==> config.mk <==
export PLATFORM = ihp-sg13g2
export DESIGN_NAME = vga_axis_timing
export DESIGN_NICKNAME = d
export VERILOG_FILES = /design/src/rtl/vga_timing_pkg.sv /design/src/rtl/vga_axis_timing.sv
export SDC_FILE = /design/constraint.sdc
export NUM_CORES = 1
export LEC_CHECK = 0
export ABC_AREA = 1
export BUFFER_PORTS_ARGS = -buffer_cell sg13g2_buf_2
export CAP_MARGIN = 20
export CORE_AREA = 22 22 93 96
export DETAILED_ROUTE_END_ITERATION = 6
export DIE_AREA = 0 0 115 118
export SLEW_MARGIN = 20
export SYNTH_ARGS = -nofsm -noshare
export SYNTH_HDL_FRONTEND = slang
export SYNTH_SLANG_ARGS = --single-unit
==> constraint.sdc <==
create_clock -name CLK -period 2.45 [get_ports CLK]
set_input_delay 0.245 -clock CLK [delete_from_list [all_inputs] [get_ports CLK]]
set_output_delay 0.245 -clock CLK [all_outputs]
set_load 0.005 [all_outputs]
==> src/rtl/vga_timing_pkg.sv <==
// rtl/vga_timing_pkg.sv - phase encoding and 640x480@60 timing defaults for vga_axis_timing
package vga_timing_pkg;

    typedef enum logic [1:0] {
        PH_SYNC   = 2'd0,
        PH_BACK   = 2'd1,
        PH_ACTIVE = 2'd2,
        PH_FRONT  = 2'd3
    } phase_t;

    // 640x480@60 horizontal, in pixel clocks
    localparam int H_SYNC_LEN   = 96;
    localparam int H_BACK_LEN   = 48;
    localparam int H_ACTIVE_LEN = 640;
    localparam int H_FRONT_LEN  = 16;

    // 640x480@60 vertical, in lines
    localparam int V_SYNC_LEN   = 2;
    localparam int V_BACK_LEN   = 33;
    localparam int V_ACTIVE_LEN = 480;
    localparam int V_FRONT_LEN  = 10;

endpackage

==> src/rtl/vga_axis_timing.sv <==
// rtl/vga_axis_timing.sv - single-axis VGA timing generator (counter + SYNC/BACK/ACTIVE/FRONT phase)
// Optional PREFETCH decode is built only when VGA_TIMING_PREFETCH_EN is defined.
module vga_axis_timing
    import vga_timing_pkg::*;
#(
    parameter int SYNC_LEN   = H_SYNC_LEN,
    parameter int BACK_LEN   = H_BACK_LEN,
    parameter int ACTIVE_LEN = H_ACTIVE_LEN,
    parameter int FRONT_LEN  = H_FRONT_LEN,
    parameter bit SYNC_POL   = 1'b0,
    parameter int CNT_W      = 10
) (
    input  logic             CLK,
    input  logic             RST_N,
    input  logic             EN,
    output logic [CNT_W-1:0] CNT,
    output logic [1:0]       STATE,
    output logic             SYNC,
    output logic             ACTIVE,
    output logic [CNT_W-1:0] POS,
    output logic             WRAP,
    output logic             PREFETCH
);

    localparam int TOTAL = SYNC_LEN + BACK_LEN + ACTIVE_LEN + FRONT_LEN;

    localparam logic [CNT_W-1:0] SYNC_END = CNT_W'(SYNC_LEN - 1);
    localparam logic [CNT_W-1:0] BACK_END = CNT_W'(SYNC_LEN + BACK_LEN - 1);
    localparam logic [CNT_W-1:0] ACT_END  = CNT_W'(SYNC_LEN + BACK_LEN + ACTIVE_LEN - 1);
    localparam logic [CNT_W-1:0] ACT_BASE = CNT_W'(SYNC_LEN + BACK_LEN);
    localparam logic [CNT_W-1:0] LAST     = CNT_W'(TOTAL - 1);

    if (SYNC_LEN < 1 || BACK_LEN < 1 || ACTIVE_LEN < 1 || FRONT_LEN < 1) begin : g_len_check
        $error("vga_axis_timing: every phase length must be at least 1");
    end

    if (longint'(TOTAL) > (longint'(1) << CNT_W)) begin : g_width_check
        $error("vga_axis_timing: CNT_W too narrow for the total period");
    end

    phase_t           state_q;
    phase_t           state_d;
    logic [CNT_W-1:0] cnt_q;
    logic [CNT_W-1:0] cnt_d;

    always_ff @(posedge CLK or negedge RST_N) begin
        if (!RST_N) begin
            state_q <= PH_SYNC;
            cnt_q   <= '0;
        end else begin
            state_q <= state_d;
            cnt_q   <= cnt_d;
        end
    end

    always_comb begin
        state_d = state_q;
        cnt_d   = cnt_q;
        if (EN) begin
            cnt_d = cnt_q + 1'b1;
            case (state_q)
                PH_SYNC:   if (cnt_q == SYNC_END) state_d = PH_BACK;
                PH_BACK:   if (cnt_q == BACK_END) state_d = PH_ACTIVE;
                PH_ACTIVE: if (cnt_q == ACT_END)  state_d = PH_FRONT;
                PH_FRONT:  state_d = PH_FRONT;
                default:   state_d = PH_SYNC;
            endcase
            // End of period, or a count beyond it, restarts cleanly at SYNC
            if (cnt_q >= LAST) begin
                cnt_d   = '0;
                state_d = PH_SYNC;
            end
        end
    end

    assign CNT    = cnt_q;
    assign STATE  = state_q;
    assign ACTIVE = (state_q == PH_ACTIVE);
    assign SYNC   = (state_q == PH_SYNC) ? SYNC_POL : ~SYNC_POL;
    assign POS    = ACTIVE ? (cnt_q - ACT_BASE) : '0;
    assign WRAP   = EN && (cnt_q == LAST);

`ifdef VGA_TIMING_PREFETCH_EN
    localparam logic [CNT_W-1:0] PF_LO = CNT_W'(SYNC_LEN + BACK_LEN - 1);
    localparam logic [CNT_W-1:0] PF_HI = CNT_W'(SYNC_LEN + BACK_LEN + ACTIVE_LEN - 2);

    // Leads ACTIVE by one advance so a fetch pipeline can start early
    assign PREFETCH = (cnt_q >= PF_LO) && (cnt_q <= PF_HI);
`else
    assign PREFETCH = 1'b0;
`endif

endmodule
==> flow_metrics.py, run 1 <==
metrics = {
    "power": {
        "pwr-share-clk_pct": 9.5,
        "power_frac_seq_pct": 47.4,
        "total_power_mw": 0.911,
        "p_int_mw": 0.590,
        "ir_drop_v": 0.00555,
        "swShare_pct": 35.2,
        "cellPowerDensity_nw_per_um2": 517,
        "p_sw_mw": 0.321,
        "power_leakage_nw": 212,
        "combinationalPowerShare_pct": 43.1,
    },
    "sta": {
        "max_freq_mhz": 771,
        "setup_slack_ns": 1.15,
        "relSlewSlack_pct": 90.8,
        "hold_viol": 0,
        "fin_tns_setup_ns": 0,
        "fin_skew_ns": 0.00375,
        "period_needed_ns": 1.30,
        "worstMarginPinSlew_ns": 0.230,
        "fanout_violations": 0,
        "drv_slew": 0,
        "period_share_pct": 53.0,
        "rsz0062_at_grt": "no",
        "finalSetupViolations": 0,
    },
    "die": {
        "rows": 19,
        "io_pins": 29,
        "start_util_pct": 28.9,
        "die_w_um": 115,
        "core-area_um2": 5070,
        "die_y_um": 118,
        "nWellTaps": 0,
        "die_area_um2": 13600,
    },
    "routing": {
        "drtIter0Drc": 40,
        "routedWlPerCell_um": 23.0,
        "dr.pass1.iters": 4,
        "drc": 0,
        "postRouteAntennaNets": 0,
        "totalWireLength_um": 3450,
        "vias_per_cell": 5.50,
        "num_vias": 825,
    },
    "logic_synthesis": {
        "synth_comb_area_leader": "simple AND/OR/NAND/NOR gates",
        "synthDominantCellAreaShare_pct": 40.1,
        "ys_types": 21,
        "synth_compound_area_share_pct": 10.0,
        "synth_xor_area_share_pct": 0,
        "synth.most_common_cell": "inv_1",
        "syn_area_um2": 1470,
        "synthCells": 119,
        "synth_area_leaders": "dfrbpq_1 (40%), nor2_1 (8.9%), inv_1 (7.8%)",
        "synth_warnings": 1,
        "yosysTopAreaCell": "dfrbpq_1",
        "synth_commonest_cells": "inv_1 (21), nor2_1 (18), nand2_1 (15)",
        "synth.mux.area_fraction_pct": 0,
        "synth-simple-area-share_pct": 39.9,
        "syn-num-nets": 122,
        "synth-seq-area-share_pct": 40.1,
        "synth_ff_type": "dfrbpq_1",
        "yosys_register_bits": 12,
        "syn_area_per_cell_um2": 12.3,
    },
    "cells_and_area": {
        "antenna_cells": 0,
        "fin_area_um2": 1760,
        "finalNetCount": 155,
        "nFillCells": 349,
        "drive_above_1_share_pct": 29.3,
        "area_delta_synth_final_pct": 20.2,
    },
    "place": {
        "gp_congestion": 0.471,
        "place_area_um2": 1720,
        "portBuffers": 27,
        "dp_hpwl_um": 2920,
        "preCtsSetupSlack_ns": 1.31,
    },
    "clocking": {
        "cts_tree": "done",
        "htreeDepth": 1,
        "cts_buffer_depth": 2,
        "clk_pin_slew_ns": 0.05,
        "cts_sinks": 12,
        "post_cts_resized": 0,
        "cts_setup_buffers": 0,
        "clk_latency_ns": 0.17,
        "hold_buffers": 0,
        "root_buffer": "buf_4",
        "cts-buffers-inserted": 3,
    },
    "setup_path": {
        "path_cells": "nand2_2 > nor3_2 > nand2_1 > nor3_1 > buf_2",
        "end_kind": "output port",
        "critPathKind": "register to output port",
        "startpoint_type": "register",
        "cp_num_buf_inv": 1,
        "cp_data_arrival_time_ns": 1.05,
        "worst-path-max-fanout": 6,
        "crit_family": "simple AND/OR/NAND/NOR gates",
        "worstPathRequired_ns": 2.20,
        "cp_slowest_cell": "dfrbpq_1",
        "cp_slowest_stage_delay_ns": 0.22,
    },
    "status": {
        "status": "finished clean",
    },
    "global_route": {
        "grt_overflow": 0,
        "grt_util_all_layers_pct": 3.61,
        "antenna_found_initial": 0,
        "grt_pass1_vias": 850,
        "grt_pass1_wl_um": 5370,
        "grt_max_degree": 9,
    },
    "worst_hold_path": {
        "hold_class": "primary input to asynchronous set/reset pin",
    },
    "run": {
        "maxCapViolations": 0,
    },
}
stage by stage:
step,hold slack [ns],utilization [%],instances
finish,0.277,34.8,150
detailed placement,0.329,33.9,147
global route,0.271,34.8,150
global placement,0.317,33.9,147
floorplan,0.298,-,119
CTS,0.274,34.8,150
cell usage in the layout (no fill, tap or decap), types with 2 or more instances in the layout:
master    count
a21oi_1      11
buf_1         2
buf_2        27
buf_4         3
dfrbpq_1     12
inv_1        21
nand2_1      15
nand2_2       5
nand3_1       7
nor2_1       18
nor2_2        3
nor2b_1       5
nor3_1        9
nor3_2        2
o21ai_1       2
layer usage:
metal	vias to the layer above	wire (µm)	track usage, %
Metal2	363	2090	10.3
Metal3	14	1290	4.74
Metal4	0	67	0
Metal1	448	-	-
Metal5	-	0	0
flip-flops by register name, indices dropped and copies added (netlist names):
| name | flops |
|---|---|
| CNT | 10 |
| STATE | 2 |
kinds of logic (layout without fill, tap and decap cells):
| family | after synthesis | in the layout |
|---|---|---|
| other cells | 1 | 1 |
| compound gates | 15 | 15 |
| buf+inv | 24 | 55 |
| flops | 12 | 12 |
| simple gates | 67 | 67 |
path summary, 6_finish.rpt:
| path | from | end | slack, ns | cells past startpoint |
|---|---|---|---|---|
| max | CNT[0] | WRAP | 1.15 | 5 |
| min | RST_N | CNT[0] | 0.28 | 1 |
| max reg2reg | CNT[0] | STATE[0] | 1.37 | 8 |
| min reg2reg | STATE[0] | STATE[0] | 0.33 | 2 |
| max in group asynchronous | RST_N | CNT[8] | 1.87 | 2 |
| min in group CLK | EN | CNT[0] | 0.31 | 4 |
power groups by stage:
stage	combinational, mW	clock, mW	sequential (mW)
2_1_floorplan	0.221	0	0.422
3_3_place_gp	0.391	0	0.432
3_5_place_dp	0.401	0	0.435
4_1_cts	0.403	0.0884	0.432
5_1_grt	0.448	0.0952	0.441
6_report	0.392	0.0864	0.432
cell type report:
cell class	count	area, µm²	share of cell area [%]
multi-input cells	82	731	41.5
flip-flops and latches	12	588	33.4
repair buffers	29	259	14.7
inverters	23	132	7.52
clock buffers	3	43.5	2.47
tie cells	1	7.26	0.412
No activity file was read; power rests on OpenSTA's default activity.
==> run 2: changes to the inputs <==
==> constraint.sdc (replaced) <==
create_clock -name CLK -period 1 [get_ports CLK]
set_input_delay 0.1 -clock CLK [delete_from_list [all_inputs] [get_ports CLK]]
set_output_delay 0.1 -clock CLK [all_outputs]
set_load 0.005 [all_outputs]
==> run 2 against run 1 <==
Effect of this change:
- wire length grew 4.1%
- clock skew is 0.0011 ns lower
- the run now ends with negative setup slack unresolved
- combinational power grew to 3.2 times the previous value
- sequential power grew 140%
- final area increased by 19%
- largest power group is now combinational logic
- worst setup slack got worse by 1.2 ns
- sequential share of layout area fell by 4.5 points
- critical path type unchanged
- first-iteration DRC count fell by 23%
- clock power is 140% higher
==> flow_metrics.py, run 2 (synthesized netlist as in run 1, its figures left out) <==
metrics = {
    "die": {
        "die_area_um2": 13600,
        "io_pins": 29,
        "rows": 19,
        "die_w_um": 115,
        "core-area_um2": 5070,
        "die_y_um": 118,
        "nWellTaps": 0,
        "start_util_pct": 28.9,
    },
    "sta": {
        "finalSetupViolations": 6,
        "max_freq_mhz": 983,
        "worstMarginPinSlew_ns": 0.166,
        "hold_viol": 0,
        "rsz0062_at_grt": "yes",
        "period_share_pct": 102,
        "period_needed_ns": 1.02,
        "setup_slack_ns": -0.0177,
        "hold_slack_ns": 0.135,
        "drv_slew": 0,
        "fanout_violations": 0,
        "relSlewSlack_pct": 93.4,
        "fin_skew_ns": 0.00264,
        "fin_tns_setup_ns": -0.0538,
    },
    "setup_path": {
        "rr_worst_depth": 6,
        "cp_data_arrival_time_ns": 0.92,
        "worstReg2RegStart": "CNT[7]",
        "r2r_setup_slack_ns": -0.01,
        "startpoint_type": "register",
        "critPathKind": "register to output port",
        "worst-path-max-fanout": 4,
        "reg2reg_to": "CNT[2]",
        "end_kind": "output port",
        "worstPathRequired_ns": 0.90,
    },
    "global_route": {
        "antenna_found_initial": 0,
        "metal4_usage_pct": 0,
        "grt_pass1_vias": 904,
        "gr-usage-metal2_pct": 10.2,
        "grt_util_all_layers_pct": 3.61,
        "grt.busiest_layer": "Metal2",
        "grt_pass1_wl_um": 5410,
        "grt_max_degree": 9,
        "use_metal3_pct": 4.82,
        "grt_overflow": 0,
    },
    "routing": {
        "num_vias": 894,
        "drtIter0Drc": 31,
        "routedWlPerCell_um": 19.7,
        "dr.pass1.iters": 4,
        "postRouteAntennaNets": 0,
        "vias_per_cell": 4.91,
        "drc": 0,
        "totalWireLength_um": 3590,
    },
    "power": {
        "pwr-share-clk_pct": 8.3,
        "p_int_mw": 1.64,
        "ir_drop_v": 0.00875,
        "power_leakage_nw": 194,
        "swShare_pct": 34.2,
        "p_sw_mw": 0.854,
        "power_frac_seq_pct": 40.9,
        "total_power_mw": 2.50,
        "combinationalPowerShare_pct": 50.8,
        "cellPowerDensity_nw_per_um2": 1200,
    },
    "cells_and_area": {
        "largest_reg_flops": 10,
        "area_delta_synth_final_pct": 42.6,
        "antenna_cells": 0,
        "drive_above_1_share_pct": 40.1,
        "finalNetCount": 187,
        "mostFrequentLayoutCells": "buf_2 (34), buf_1 (26), inv_1 (19)",
        "final_common_cell": "buf_2",
        "fin_area_um2": 2090,
    },
    "place": {
        "gp_congestion": 0.469,
        "portBuffers": 27,
        "place_area_um2": 1840,
        "dp_hpwl_um": 2880,
        "preCtsSetupSlack_ns": -0.00472,
    },
    "clocking": {
        "cts_tree": "done",
        "cts_sinks": 12,
        "htreeDepth": 1,
        "clk_pin_slew_ns": 0.04,
        "clk_latency_ns": 0.17,
        "cts_buffer_depth": 2,
        "hold_buffers": 0,
        "cts-buffers-inserted": 3,
        "root_buffer": "buf_4",
    },
    "run": {
        "maxCapViolations": 0,
    },
    "status": {
        "status": "finished with violations",
        "violations": "negative setup slack",
    },
    "worst_hold_path": {
        "hold_class": "primary input to asynchronous set/reset pin",
    },
}
## run 2: changes by cell type in the layout (fill, tap and decap cells not counted), moves of 3 or more
cell,previous run,this run
buf_1,2,26
dfrbpq_1,12,4
dfrbpq_2,0,8
buf_2,27,34
nor2_1,18,14
nor2_2,3,7
a21oi_1,11,8
a21oi_2,1,4
## run 2: worst max-delay path by stage
| stage | from | to | cells after the start |
|---|---|---|---|
| finish | CNT[1] | WRAP | 5 |
| global route | CNT[7] | CNT[5] | 6 |
| CTS | CNT[4] | POS[9] | 7 |
| detailed placement | CNT[0] | STATE[0] | 8 |
| global placement | CNT[1] | STATE[1] | 8 |
| floorplan | CNT[1] | STATE[1] | 7 |
## run 2: metrics by stage
stage	instances	util, %
after floorplan	119	-
after global placement	163	36.3
after detailed placement	163	36.3
after CTS	173	39.2
after global routing	182	41.2
final	182	41.2
## run 2: layer usage
layer	vias up	share of wire (%)	wire (µm)
Metal3	2	36	1280
Metal5	-	0	0
Metal1	514	-	-
Metal2	378	64	2290
Metal4	0	0.28	10
## run 2: critical path: stages, from the launching register on
cell	delay, ns
dfrbpq_1	0.20
nand2_2	0.10
nor3_2	0.14
nand2_2	0.09
nor3_2	0.10
buf_2	0.11
## run 2: cell type report
class	instances	area, µm²
Fill cell	342	2980
Multi-Input combinational cell	82	780
Sequential cell	12	602
Timing Repair Buffer	61	521
Inverter	23	136
Clock buffer	3	43.5
Tie cell	1	7.26
## run 2: repair_timing
action	in CTS	in global routing
pin swaps	5	6
setup buffers	7	9
resized for setup	13	14
setup endpoints to repair	6	16
## run 2: power groups by stage
stage	logic [mW]	registers, mW	clock network [mW]
2_1_floorplan	0.541	1.03	0
3_3_place_gp	1.08	1.01	0
3_5_place_dp	1.09	1.02	0
4_1_cts	1.20	1.02	0.212
5_1_grt	1.43	1.03	0.229
6_report	1.27	1.02	0.208
